## config.mk

```make
export PLATFORM = ihp-sg13g2
export DESIGN_NAME = pilot_gen
export DESIGN_NICKNAME = d
export VERILOG_FILES = /design/src/rtl/pilot_gen.sv
export SDC_FILE = /design/constraint.sdc
export NUM_CORES = 1
export LEC_CHECK = 0
export ABC_AREA = 1
export BUFFER_PORTS_ARGS = -buffer_cell sg13g2_buf_2
export CORE_MARGIN = 25
export CORE_UTILIZATION = 47
export DETAILED_ROUTE_END_ITERATION = 10
export GPL_ROUTABILITY_DRIVEN = 1
export PLACE_DENSITY = 0.67
export SETUP_SLACK_MARGIN = 0.2
export SKIP_LAST_GASP = 1
export SLEW_MARGIN = 20
export SYNTH_ARGS = -nofsm -noshare
export SYNTH_HDL_FRONTEND = slang
export SYNTH_SLANG_ARGS = --single-unit
export TNS_END_PERCENT = 30
```

## constraint.sdc

```tcl
create_clock -name clk -period 2.2 [get_ports clk]
set_input_delay 0.44 -clock clk [delete_from_list [all_inputs] [get_ports clk]]
set_output_delay 0.44 -clock clk [all_outputs]
set_load 0.03 [all_outputs]
```

## src/rtl/pilot_gen.sv

```systemverilog
// pilot_gen: OFDM scattered-pilot pattern generator.
// Walks subcarriers k = 0..2^NFFT_LOG2-1 and emits one registered word per
// accepted advance. Each word flags the subcarrier as pilot, null (guard/DC)
// or data. Pilots also carry a PRBS-derived BPSK sign.
// Ports:
//   clk, rst          clock, synchronous active-high reset
//   en                source enable (request next subcarrier)
//   ready_in          downstream accepts the current word
//   scatter_en        rotating pattern enable, sampled when k = 0 is produced
//   valid_pilot       output word valid
//   index_pilot       current k is a pilot
//   sign_pilot        PRBS bit for current k (1 = BPSK -1)
//   null_sc           guard or DC subcarrier
//   sc_index          current k
//   sof / eof         k = 0 / k = N-1
//   sym_cnt           symbol number of the current word
module pilot_gen #(
  parameter int          NFFT_LOG2  = 10,
  parameter int          GUARD_LO   = 96,
  parameter int          GUARD_HI   = 95,
  parameter bit          DC_NULL    = 1'b1,
  parameter int          SPACING    = 12,
  parameter int          SHIFT_STEP = 3,
  parameter int          NSHIFT     = 4,
  parameter int          SYM_W      = 8,
  parameter logic [10:0] LFSR_SEED  = 11'h7FF
) (
  input  logic                 clk,
  input  logic                 rst,
  input  logic                 en,
  input  logic                 ready_in,
  input  logic                 scatter_en,
  output logic                 valid_pilot,
  output logic                 index_pilot,
  output logic                 sign_pilot,
  output logic                 null_sc,
  output logic [NFFT_LOG2-1:0] sc_index,
  output logic                 sof,
  output logic                 eof,
  output logic [SYM_W-1:0]     sym_cnt
);

  localparam int N  = 1 << NFFT_LOG2;
  localparam int PW = $clog2(SPACING);

  localparam logic [NFFT_LOG2-1:0] K_LO   = NFFT_LOG2'(GUARD_LO);
  localparam logic [NFFT_LOG2-1:0] K_HI   = NFFT_LOG2'(N - 1 - GUARD_HI);
  localparam logic [NFFT_LOG2-1:0] K_DC   = NFFT_LOG2'(N / 2);
  localparam logic [NFFT_LOG2-1:0] K_LAST = NFFT_LOG2'(N - 1);
  localparam logic [PW-1:0]        SH_STEP = PW'(SHIFT_STEP);
  localparam logic [PW-1:0]        SH_MAX  = PW'((NSHIFT - 1) * SHIFT_STEP);
  localparam logic [PW-1:0]        PH_LAST = PW'(SPACING - 1);

  // State describing the *next* subcarrier to be emitted.
  logic [NFFT_LOG2-1:0] k_nxt;
  logic [SYM_W-1:0]     sym_nxt;
  logic [PW-1:0]        rot;      // (sym mod NSHIFT)*SHIFT_STEP for sym_nxt
  logic [PW-1:0]        shift_q;  // shift latched at k = 0 for this symbol
  logic [PW-1:0]        phase_q;
  logic [10:0]          lfsr_q;

  logic                 adv, is_k0, active, is_null, is_pilot;
  logic [PW-1:0]        shift_now, phase_now;
  logic [10:0]          lfsr_now;

  always_comb begin
    adv       = en && (!valid_pilot || ready_in);
    is_k0     = (k_nxt == '0);
    // k = 0 picks up a fresh shift and reseeds the PRBS; otherwise the
    // registered per-symbol values carry through.
    shift_now = is_k0 ? (scatter_en ? rot : '0) : shift_q;
    lfsr_now  = is_k0 ? LFSR_SEED : lfsr_q;
    // Phase restarts at the band edge so the first pilot lands at
    // GUARD_LO + shift. Outside the band phase is don't-care.
    if (k_nxt == K_LO)
      phase_now = (shift_now == '0) ? '0 : PW'(SPACING - int'(shift_now));
    else
      phase_now = phase_q;
    active    = (k_nxt >= K_LO) && (k_nxt <= K_HI);
    is_null   = !active || (DC_NULL && (k_nxt == K_DC));
    // A pilot that falls on DC is dropped, not relocated.
    is_pilot  = active && (phase_now == '0) && !is_null;
  end

  always_ff @(posedge clk) begin
    if (rst) begin
      valid_pilot <= 1'b0;
      index_pilot <= 1'b0;
      sign_pilot  <= 1'b0;
      null_sc     <= 1'b0;
      sc_index    <= '0;
      sof         <= 1'b0;
      eof         <= 1'b0;
      sym_cnt     <= '0;
      k_nxt       <= '0;
      sym_nxt     <= '0;
      rot         <= '0;
      shift_q     <= '0;
      phase_q     <= '0;
      lfsr_q      <= LFSR_SEED;
    end else if (adv) begin
      valid_pilot <= 1'b1;
      index_pilot <= is_pilot;
      sign_pilot  <= lfsr_now[10];
      null_sc     <= is_null;
      sc_index    <= k_nxt;
      sof         <= is_k0;
      eof         <= (k_nxt == K_LAST);
      sym_cnt     <= sym_nxt;
      k_nxt       <= k_nxt + NFFT_LOG2'(1);
      shift_q     <= shift_now;
      phase_q     <= (phase_now == PH_LAST) ? '0 : phase_now + PW'(1);
      // x^11 + x^9 + 1, stepped on every subcarrier.
      lfsr_q      <= {lfsr_now[9:0], lfsr_now[10] ^ lfsr_now[8]};
      if (k_nxt == K_LAST) begin
        sym_nxt <= sym_nxt + SYM_W'(1);
        rot     <= (rot == SH_MAX) ? '0 : rot + SH_STEP;
      end
    end else if (ready_in) begin
      // Word consumed with no new request: drop valid, state holds.
      valid_pilot <= 1'b0;
    end
  end

endmodule
```

## ihp-sg13g2_excerpts/config.mk

```make
# From ihp-sg13g2/config.mk (excerpt)
# A value set with ?= is a default, which the design's own settings replace.
export DONT_USE_CELLS += \
sg13g2_lgcp_1 \
sg13g2_sighold \
sg13g2_slgcp_1 \
sg13g2_dfrbp_2
export IO_PLACER_V ?= Metal2
export IO_PLACER_H ?= Metal3
export MIN_ROUTING_LAYER    ?= Metal2
export MAX_ROUTING_LAYER    ?= Metal5
```

## ihp-sg13g2_excerpts/tech.lef

```lef
# From ihp-sg13g2/lef/sg13g2_tech.lef (excerpt)
LAYER Metal1
  TYPE ROUTING ;
  DIRECTION HORIZONTAL ;
  PITCH 0.42 ;
  WIDTH 0.16 ;
END Metal1
LAYER Metal2
  TYPE ROUTING ;
  DIRECTION VERTICAL ;
  PITCH 0.48 ;
  WIDTH 0.20 ;
END Metal2
LAYER Metal3
  TYPE ROUTING ;
  DIRECTION HORIZONTAL ;
  PITCH 0.42 ;
  WIDTH 0.20 ;
END Metal3
LAYER Metal4
  TYPE ROUTING ;
  DIRECTION VERTICAL ;
  PITCH 0.48 ;
  WIDTH 0.20 ;
END Metal4
LAYER Metal5
  TYPE ROUTING ;
  DIRECTION HORIZONTAL ;
  PITCH 0.42 ;
  WIDTH 0.20 ;
END Metal5
# From ihp-sg13g2/lef/sg13g2_stdcell.lef (excerpt)
SITE CoreSite
  CLASS CORE ;
  SIZE 0.48 BY 3.78 ;
END CoreSite
```

## ihp-sg13g2_excerpts/setRC.tcl

```tcl
# From ihp-sg13g2/setRC.tcl (excerpt)
# Resistance in kohm and capacitance in pF, per um of wire. Final timing uses extracted values instead.
set_layer_rc -layer Metal2 -resistance 2.53519E-03 -capacitance 1.69121E-04
set_layer_rc -layer Metal3 -resistance 1.54329E-03 -capacitance 1.82832E-04
set_layer_rc -layer Metal4 -resistance 6.31424E-04 -capacitance 1.66454E-04
set_layer_rc -layer Metal5 -resistance 6.84051E-04 -capacitance 8.57431E-05
set_wire_rc -signal -resistance 2.07259E-03 -capacitance 1.73072E-04
set_wire_rc -clock -resistance 2.48603E-03 -capacitance 1.44812E-04
```

## ihp-sg13g2_excerpts/cells.lib

```liberty
/* Excerpt of the cell library that the flow read, with its values unchanged. Cells: for some kinds
   of gate, the type with the most total area after synthesis. It also covers part of the worst
   setup path after layout. Delay tables are given for some arcs of that path. Other cells,
   attributes and tables are omitted. */
/* ihp-sg13g2/lib/sg13g2_stdcell_typ_1p20V_25C.lib */
library (sg13g2_stdcell_typ_1p20V_25C) {
  delay_model : table_lookup;
  capacitive_load_unit (1,pf);
  leakage_power_unit : "1pW";
  time_unit : "1ns";
  voltage_unit : "1V";
  input_threshold_pct_fall : 50;
  input_threshold_pct_rise : 50;
  nom_temperature : 25;
  nom_voltage : 1.2;
  output_threshold_pct_fall : 50;
  output_threshold_pct_rise : 50;
  slew_lower_threshold_pct_fall : 20;
  slew_lower_threshold_pct_rise : 20;
  slew_upper_threshold_pct_fall : 80;
  slew_upper_threshold_pct_rise : 80;
  operating_conditions (sg13g2_stdcell_typ_1p20V_25C) {
    process : 1;
    temperature : 25;
    voltage : 1.2;
  }
  lu_table_template (TIMING_DELAY_7x7ds1) {
    variable_1 : input_net_transition;
    variable_2 : total_output_net_capacitance;
  }
  cell (sg13g2_a21oi_1) {
    area : 9.072;
    cell_leakage_power : 114.477;
    pin (Y) {
      direction : "output";
      function : "!((A1*A2)+B1)";
      timing () {
        related_pin : "A1";
        timing_sense : negative_unate;
        timing_type : combinational;
        cell_rise (TIMING_DELAY_7x7ds1) {
          index_1 ("0.0186, 0.0966, 0.174, 0.3294, 0.6408, 1.263, 2.5074");
          index_2 ("0.001, 0.0234, 0.039, 0.0648, 0.108, 0.18, 0.3");
          values ( \
            "0.0469102, 0.178703, 0.268736, 0.417645, 0.666346, 1.08112, 1.77306", \
            "0.0726478, 0.211162, 0.301619, 0.450773, 0.700058, 1.11469, 1.80719", \
            "0.0867366, 0.238452, 0.33006, 0.479457, 0.728737, 1.14493, 1.8359", \
            "0.104241, 0.286579, 0.384197, 0.536899, 0.787412, 1.20277, 1.8944", \
            "0.123357, 0.362764, 0.476565, 0.644055, 0.90416, 1.32262, 2.015", \
            "0.142695, 0.469674, 0.613915, 0.814119, 1.10644, 1.5496, 2.25152", \
            "0.167298, 0.610371, 0.806202, 1.06678, 1.42268, 1.93598, 2.69387" \
          );
        }
      }
    }
    pin (A1) {
      direction : "input";
      capacitance : 0.00301392;
      rise_capacitance : 0.00298592;
      fall_capacitance : 0.00304192;
    }
    pin (A2) {
      direction : "input";
      capacitance : 0.00304949;
      rise_capacitance : 0.00309582;
      fall_capacitance : 0.00300316;
    }
    pin (B1) {
      direction : "input";
      capacitance : 0.00287829;
      rise_capacitance : 0.0029488;
      fall_capacitance : 0.00280779;
    }
  }
  cell (sg13g2_buf_1) {
    area : 7.2576;
    pin (X) {
      direction : "output";
      function : "A";
      timing () {
        related_pin : "A";
        timing_sense : positive_unate;
        timing_type : combinational;
        cell_fall (TIMING_DELAY_7x7ds1) {
          index_1 ("0.0186, 0.0966, 0.174, 0.3294, 0.6408, 1.263, 2.5074");
          index_2 ("0.001, 0.0234, 0.039, 0.0648, 0.108, 0.18, 0.3");
          values ( \
            "0.0526983, 0.107891, 0.142774, 0.200168, 0.296146, 0.455843, 0.722237", \
            "0.0854813, 0.142136, 0.177085, 0.234525, 0.330515, 0.491617, 0.756459", \
            "0.105421, 0.163464, 0.198522, 0.256115, 0.352066, 0.511884, 0.778005", \
            "0.132725, 0.194589, 0.229552, 0.287209, 0.383192, 0.54323, 0.809102", \
            "0.16867, 0.237272, 0.27227, 0.32979, 0.425438, 0.585066, 0.851331", \
            "0.212305, 0.292907, 0.329177, 0.387075, 0.482603, 0.641712, 0.908017", \
            "0.262584, 0.362418, 0.402889, 0.463657, 0.559591, 0.719389, 0.985341" \
          );
        }
      }
    }
    pin (A) {
      direction : "input";
      capacitance : 0.00226339;
      rise_capacitance : 0.00229273;
      fall_capacitance : 0.00223405;
    }
  }
  cell (sg13g2_dfrbpq_1) {
    area : 48.9888;
    cell_leakage_power : 510.516;
    pin (Q) {
      direction : "output";
      function : "IQ";
    }
    pin (CLK) {
      direction : "input";
      capacitance : 0.00276968;
      rise_capacitance : 0.00296935;
      fall_capacitance : 0.00253673;
    }
    pin (D) {
      direction : "input";
      capacitance : 0.00141962;
      rise_capacitance : 0.00140953;
      fall_capacitance : 0.00142972;
    }
    pin (RESET_B) {
      direction : "input";
      capacitance : 0.00508666;
      rise_capacitance : 0.00509659;
      fall_capacitance : 0.00507838;
    }
    ff (IQ,IQN) {
      clear : "RESET_B'";
      clocked_on : "CLK";
      next_state : "D";
    }
  }
  cell (sg13g2_nand2_1) {
    area : 7.2576;
    cell_leakage_power : 81.2456;
    pin (Y) {
      direction : "output";
      function : "!(A*B)";
      timing () {
        related_pin : "A";
        timing_sense : negative_unate;
        timing_type : combinational;
        cell_fall (TIMING_DELAY_7x7ds1) {
          index_1 ("0.0186, 0.0966, 0.174, 0.3294, 0.6408, 1.263, 2.5074");
          index_2 ("0.001, 0.0234, 0.039, 0.0648, 0.108, 0.18, 0.3");
          values ( \
            "0.0301493, 0.124142, 0.187883, 0.29313, 0.469409, 0.762919, 1.25192", \
            "0.0529312, 0.165599, 0.230177, 0.335584, 0.511926, 0.805905, 1.2946", \
            "0.0657727, 0.201198, 0.27019, 0.377409, 0.55381, 0.84744, 1.33675", \
            "0.083334, 0.257155, 0.338092, 0.455491, 0.636576, 0.930417, 1.41947", \
            "0.108238, 0.339725, 0.442995, 0.58445, 0.789091, 1.09727, 1.58804", \
            "0.142924, 0.458353, 0.594399, 0.778627, 1.03151, 1.38982, 1.91688", \
            "0.191579, 0.617376, 0.80621, 1.05328, 1.38733, 1.84044, 2.47157" \
          );
        }
      }
    }
    pin (A) {
      direction : "input";
      capacitance : 0.00288593;
      rise_capacitance : 0.00292764;
      fall_capacitance : 0.00284422;
    }
    pin (B) {
      direction : "input";
      capacitance : 0.00297812;
      rise_capacitance : 0.00309603;
      fall_capacitance : 0.0028602;
    }
  }
}
```

# Yosys cells after proc, flatten, opt, wreduce, memory -nomap -nowiden
# Cells that the tools add are included.
[totals] reg_bits=65 wordCells=50
[classes] mux=9 n_bitwise=1 magnitude_cmp=2 n_eq_ne=5 n_reduce_logical=14 addsub=5
[op_table] op="$mux W4" count=6
[op_table] op="$eq A10 B10 Y1 const B" count=2
[op_table] op="$mux W11" count=1
[op_table] op="$add A10 B1 Y10 const B" count=1
[op_table] op="$eq A10 B7 Y1 const B" count=1
[op_table] op="$ge A10 B7 Y1 const B" count=1
[op_table] op="$le A10 B10 Y1 const B" count=1
[op_table] op="$logic_not A10 Y1" count=1
[op_table] op="$add A8 B1 Y8 const B" count=1
[op_table] op="$eq A4 B4 Y1 const B" count=2
[op_table] op="$logic_not A4 Y1" count=2
[op_table] op="$add A4 B1 Y4 const B" count=1
[op_table] op="$add A4 B2 Y4 const B" count=1
[op_table] op="$logic_and A1 B1 Y1" count=4
[op_table] op="$sub A4 B4 Y4 const A" count=1
[op_table] op="$logic_not A1 Y1" count=3
[op_table] op="$logic_or A1 B1 Y1" count=2
[op_table] op="$mux W1" count=2
[op_table] op="$reduce_and A2 Y1" count=1
[op_table] op="$reduce_bool A2 Y1" count=1
[op_table] op="$xor A1 B1 Y1" count=1

# Longest topological paths before layout
[depth] word_depth=8 depth_mapped=17

# Worst setup path before layout
# Ideal clock, no wire load.
[synth_path] path_type="input-to-reg" start="input port ready_in" end="register sym_nxt[6]" setup_ps=130 n_path_buf=2 path_stages=13 required_ps=2070 setup_slack_ps=620 arrival_ps=1451 path_cell_list="inv_2 > a21oi_2 > buf_8 > nand2_2 > nor4_2 > nand3_1 > buf_4 > nor3_2 > and2_1 > nand2_2 > nor3_2 > nor2_1 > nor3_1"
[synth_via] elab_chain_len=3
[synth_rtl] item="from (decl)" line="31" source="input logic ready_in,"
[synth_rtl] item="$logic_or A1 B1 Y1" line="67" source="adv = en && (!valid_pilot || ready_in);"
[synth_rtl] item="$logic_and A1 B1 Y1" line="67"
[synth_rtl] item="$reduce_and A2 Y1 (no source line)"
[synth_rtl] item="to (signal assigned)" line="116" source="sym_nxt <= sym_nxt + SYM_W'(1);"
[synth_rtl] item="to (decl)" line="56" source="logic [SYM_W-1:0] sym_nxt;"
# Every way passes these cells.
# A chain may end at the register's enable or synchronous reset.

# Worst setup path after layout
[layout_path] start="register k_nxt[0]" end="register phase_q[3]"
[layout_via] elab_chain_len=7 word_cells_on_any_way=10 classes_between="add/sub (2); eq/ne (2); mux (4); reduce/logical (2)"
[layout_rtl] item="from (decl)" line="55" source="logic [NFFT_LOG2-1:0] k_nxt;"
[layout_rtl] item="from (signal assigned)" line="110" source="k_nxt <= k_nxt + NFFT_LOG2'(1);"
[layout_rtl] item="$logic_not A10 Y1" line="68" source="is_k0 = (k_nxt == '0);"
[layout_rtl] item="$mux W4" line="71" source="shift_now = is_k0 ? (scatter_en ? rot : '0) : shift_q;"
[layout_rtl] item="$sub A4 B4 Y4 / $logic_not A4 Y1 (equally long branches)" line="76" source="phase_now = (shift_now == '0) ? '0 : PW'(SPACING - int'(shift_now));"
[layout_rtl] item="$mux W4" line="76"
[layout_rtl] item="$mux W4 *" line="75" source="if (k_nxt == K_LO)"
[layout_rtl] item="$add A4 B1 Y4 / $eq A4 B4 Y1 (equally long branches)" line="112" source="phase_q <= (phase_now == PH_LAST) ? '0 : phase_now + PW'(1);"
[layout_rtl] item="$mux W4 *" line="112"
[layout_rtl] item="to (signal assigned)" line="112"
[layout_rtl] item="to (decl)" line="59" source="logic [PW-1:0] phase_q;"
# Every way passes the cells marked *; elsewhere a longest branch is shown, timed or not.

# The excerpt's cells in the synthesized netlist
[synth_cell_usage] cell_type="dfrbpq_1" count=65 total_area_um2=3184.3
[synth_cell_usage] cell_type="nand2_1" count=66 total_area_um2=479.0
[synth_cell_usage] cell_type="a21oi_1" count=48 total_area_um2=435.5
[synth_cell_usage] cell_type="buf_1" count=14 total_area_um2=101.6
[synth_cell_usage] cell_type="types not in the excerpt (27)" count=187 total_area_um2=1623.9
[synth_cell_usage] cell_type="all cells" count=380 total_area_um2=5824.2

# Worst setup path after layout, arc by arc
# Loads are pin plus wire capacitance. Wire resistance can move a delay away from a plain table lookup.
[layout_path_start] path_type="reg-to-reg" launch_clk_at_ns=0.3321
[layout_path_arcs] cell_type="dfrbpq_1" pins="CLK to Q" edges="rise to fall" input_wire_delay_ns=0.0000 in_slew_ns=0.0337 fanout=4 output_load_pF=0.0190 cell_delay_ns=0.2055 t_out_ns=0.5376
[layout_path_arcs] cell_type="nor2_2" pins="A to Y" edges="fall to rise" input_wire_delay_ns=0.0002 in_slew_ns=0.0660 fanout=2 output_load_pF=0.0110 cell_delay_ns=0.0852 t_out_ns=0.6230
[layout_path_arcs] cell_type="nor2b_2" pins="B_N to Y" edges="rise to rise" input_wire_delay_ns=0.0001 in_slew_ns=0.0665 fanout=8 output_load_pF=0.0395 cell_delay_ns=0.2149 t_out_ns=0.8381
[layout_path_arcs] cell_type="nand3_1" pins="C to Y" edges="rise to fall" input_wire_delay_ns=0.0015 in_slew_ns=0.1790 fanout=3 output_load_pF=0.0099 cell_delay_ns=0.1605 t_out_ns=1.0000
[layout_path_arcs] cell_type="buf_1" pins="A to X" edges="fall to fall" input_wire_delay_ns=0.0001 in_slew_ns=0.1272 fanout=4 output_load_pF=0.0211 cell_delay_ns=0.1443 t_out_ns=1.1445
[layout_path_arcs] cell_type="o21ai_1" pins="A1 to Y" edges="fall to rise" input_wire_delay_ns=0.0005 in_slew_ns=0.0750 fanout=3 output_load_pF=0.0181 cell_delay_ns=0.2092 t_out_ns=1.3542
[layout_path_arcs] cell_type="nand3_1" pins="C to Y" edges="rise to fall" input_wire_delay_ns=0.0003 in_slew_ns=0.2071 fanout=1 output_load_pF=0.0096 cell_delay_ns=0.1645 t_out_ns=1.5190
[layout_path_arcs] cell_type="a21oi_2" pins="A2 to Y" edges="fall to rise" input_wire_delay_ns=0.0002 in_slew_ns=0.1128 fanout=3 output_load_pF=0.0134 cell_delay_ns=0.1206 t_out_ns=1.6398
[layout_path_arcs] cell_type="nand2_1" pins="A to Y" edges="rise to fall" input_wire_delay_ns=0.0001 in_slew_ns=0.0849 fanout=1 output_load_pF=0.0046 cell_delay_ns=0.0670 t_out_ns=1.7069
[layout_path_arcs] cell_type="nand2_1" pins="A to Y" edges="fall to rise" input_wire_delay_ns=0.0000 in_slew_ns=0.0555 fanout=1 output_load_pF=0.0051 cell_delay_ns=0.0462 t_out_ns=1.7531
[layout_path_arcs] cell_type="nand3_1" pins="A to Y" edges="rise to fall" input_wire_delay_ns=0.0001 in_slew_ns=0.0385 fanout=1 output_load_pF=0.0061 cell_delay_ns=0.0819 t_out_ns=1.8350
[layout_path_arcs] cell_type="a21oi_1" pins="A1 to Y" edges="fall to rise" input_wire_delay_ns=0.0001 in_slew_ns=0.0800 fanout=1 output_load_pF=0.0035 cell_delay_ns=0.0827 t_out_ns=1.9179
[layout_path_end] arrival_ns=1.9179 required_ns=2.4030 setup_slack_ns=0.4851

==> qor.yml <==
run_status:
  status: "finished with violations"
  violations: "fanout limit"
setup_path:
  cp.required_ns: 2.40
  timing.rr.start: "k_nxt[0]"
  startpoint: "k_nxt[0]"
  worstReg2RegEnd: "phase_q[3]"
  rrSetupSlack_ns: 0.49
  path_max_fanout: 8
  reg2reg_depth: 11
  cp-start-kind: "register"
  cp.arrival_ns: 1.92
  cp-end-kind: "register"
  path_class: "register to register"
final_layout:
  layout.nets: 505
  final_common_cell: "nand2_1"
  insertedDiodeCount: 0
  drive_above_1_share: 0.1267
  syn_to_final_growth_pct: 21.06
  final_cell_mix: "66 x nand2_1, 65 x dfrbpq_1, 65 x tiehi, 58 x inv_1, 48 x a21oi_1"
grt:
  antenna_found_initial: 0
  grt_pass1_vias: 2717
  overflow: 0
  grt_pass1_wl_um: 16140
  grt_max_degree: 17
  grtUsageTotal: 0.05494
clock_network:
  cts_tree: "built"
  clk_latency_ns: 0.33
  cts_max_level: 4
  clock-root-buffer: "buf_4"
  numCtsBuffers: 17
  cts_max_path_buffers: 2
  path_clk_slew_ns: 0.03
  numClockSinks: 65
worst_hold_path:
  min-delay-start: "rst"
  holdPathStages: 2
  hp-class: "input pin to register"
  min_to: "sym_nxt[0]"
floorplan:
  dieArea_mm2: 0.02602
  initial_core_util: 0.4792
  die_w_um: 161.3
  fp.dieH_um: 161.3
  rows: 29
  taps: 0
  pin_count: 29
  coreArea_mm2: 0.01215
timing:
  worstMarginPinSlew_ns: 0.2500
  rsz0062_at_grt: "no"
  final_hold_viol_count: 0
  max_slew_margin: 0.9003
  fmax_mhz: 583.1
  tns_ns: 0
  slew_viol_final: 0
  fin_skew_ns: 0.002294
  post-route-period-util: 0.7795
  finalSetupViolations: 0
  fin_crit_ns: 1.715
  drv_fanout: 1
route:
  drt-initial-drc-count: 143
  viasPerCell: 5.442
  first_pass_iters: 4
  drt_wl_total_um: 9969
  route.detailed.drc: 0
  vias: 2792
  wire_per_inst_um: 19.43
  ant_nets: 0
synth:
  ys.warnings.count: 1
  syn_inst: 380
  synthSimpleGateAreaFrac: 0.2464
  synth_flop_cell: "dfrbpq_1"
  syn_avg_cell_area_um2: 15.33
  synth_comb_area_leader: "simple AND/OR/NAND/NOR gates"
  synth_seq_area_share: 0.5467
  ys_ff_latch: 65
  synth-xor-area-share: 0.002492
  synthDistinctLibCells: 31
  synthMuxAreaShare: 0
  synthesis.area_mm2: 0.005824
  synth-compound-area-share: 0.1340
pwr:
  total_leakage_power_nw: 344.6
  vdd_drop_max_uv: 4171
  power_density_mw_per_mm2: 393.2
  power_mw: 2.772
run:
  cap_violations: 0
place:
  place.detailed.hpwl_um: 7773
  port_buffers: 28
  place_congestion: 0.4770
[critical path, cell delays in order (launching register included)]
cell      delay [ns]
dfrbpq_1        0.21
nor2_2          0.09
nor2b_2         0.21
nand3_1         0.16
buf_1           0.14
o21ai_1         0.21
nand3_1         0.16
a21oi_2         0.12
nand2_1         0.07
nand2_1         0.05
nand3_1         0.08
a21oi_1         0.08
[state kept, by name, indices dropped and copies added, names as in the netlist, 4 cells and up]
signal,count
phase_q,4
shift_q,4
lfsr_q,11
sym_cnt,8
k_nxt,10
rot,4
sc_index,10
sym_nxt,8
[Yosys cell counts, types with 2 or more instances]
| library cell | instances | area share |
|---|---|---|
| a21oi_1 | 48 | 0.075 |
| a21oi_2 | 2 | 0.0050 |
| buf_1 | 14 | 0.017 |
| buf_4 | 2 | 0.0050 |
| dfrbpq_1 | 65 | 0.55 |
| inv_1 | 43 | 0.040 |
| inv_2 | 2 | 0.0025 |
| nand2_1 | 66 | 0.082 |
| nand2_2 | 7 | 0.013 |
| nand2b_1 | 4 | 0.0062 |
| nand3_1 | 19 | 0.030 |
| nand3b_1 | 2 | 0.0044 |
| nand4_1 | 8 | 0.015 |
| nor2_1 | 31 | 0.039 |
| nor2_2 | 2 | 0.0037 |
| nor3_1 | 15 | 0.023 |
| nor3_2 | 4 | 0.011 |
| nor4_1 | 2 | 0.0037 |
| o21ai_1 | 32 | 0.050 |
[layout make-up]
| type | count | area, µm² |
|---|---|---|
| Clock buffer | 17 | 391.9 |
| Clock inverter | 15 | 81.65 |
| Fill cell | 692 | 5104 |
| Inverter | 45 | 248.6 |
| Multi-Input combinational cell | 252 | 2230 |
| Sequential cell | 65 | 3184 |
| Tie cell | 65 | 471.7 |
| Timing Repair Buffer | 54 | 442.7 |
[metal layers]
layer,global-route usage,routed length (µm),vias to the layer above
Metal5,0,0,-
Metal1,-,-,1499
Metal2,0.1421,5267,1207
Metal4,0,477,0
Metal3,0.08424,4225,86
[kinds of logic after synthesis]
family / count (synthesis)
and+or+nand+nor: 167
DFF: 65
buffers and inverters: 62
other: 1
AOI/OAI and AO/OA: 84
xor gates and xnor gates: 1
[metrics by stage]
step	instance area (µm²)	util	std cells	worst slack, ns	hold slack (ns)
floorplan	6289	-	444	0.6199	0.2799
global placement	6555	0.5393	478	0.4771	0.2918
detailed placement	6555	0.5393	478	0.3524	0.2973
CTS	7029	0.5783	510	0.4112	0.2828
global route	7051	0.5801	513	0.3101	0.2769
finish	7051	0.5801	513	0.4851	0.2911
[worst max-delay path by stage]
| stage | cells after the start | end | slack, ns |
|---|---|---|---|
| 6_report | 11 | phase_q[3] | 0.49 |
| 5_1_grt | 12 | phase_q[3] | 0.31 |
| 4_1_cts | 12 | phase_q[3] | 0.41 |
| 3_5_place_dp | 12 | sym_nxt[5] | 0.35 |
| 3_3_place_gp | 12 | sym_nxt[6] | 0.48 |
| 2_1_floorplan | 13 | sym_nxt[6] | 0.62 |
[power by group]
group	switching (mW)	total, mW	internal, mW
clock	0.352	0.921	0.568
combinational	0.133	0.195	0.0612
sequential	0.0178	1.66	1.64
total	0.504	2.77	2.27
[repair_timing]
action	CTS	global route
setup buffers	0	3
gates resized for setup	0	0
setup endpoints to repair	0	1
hold buffers	0	0
(Power assumes the default switching activity.)
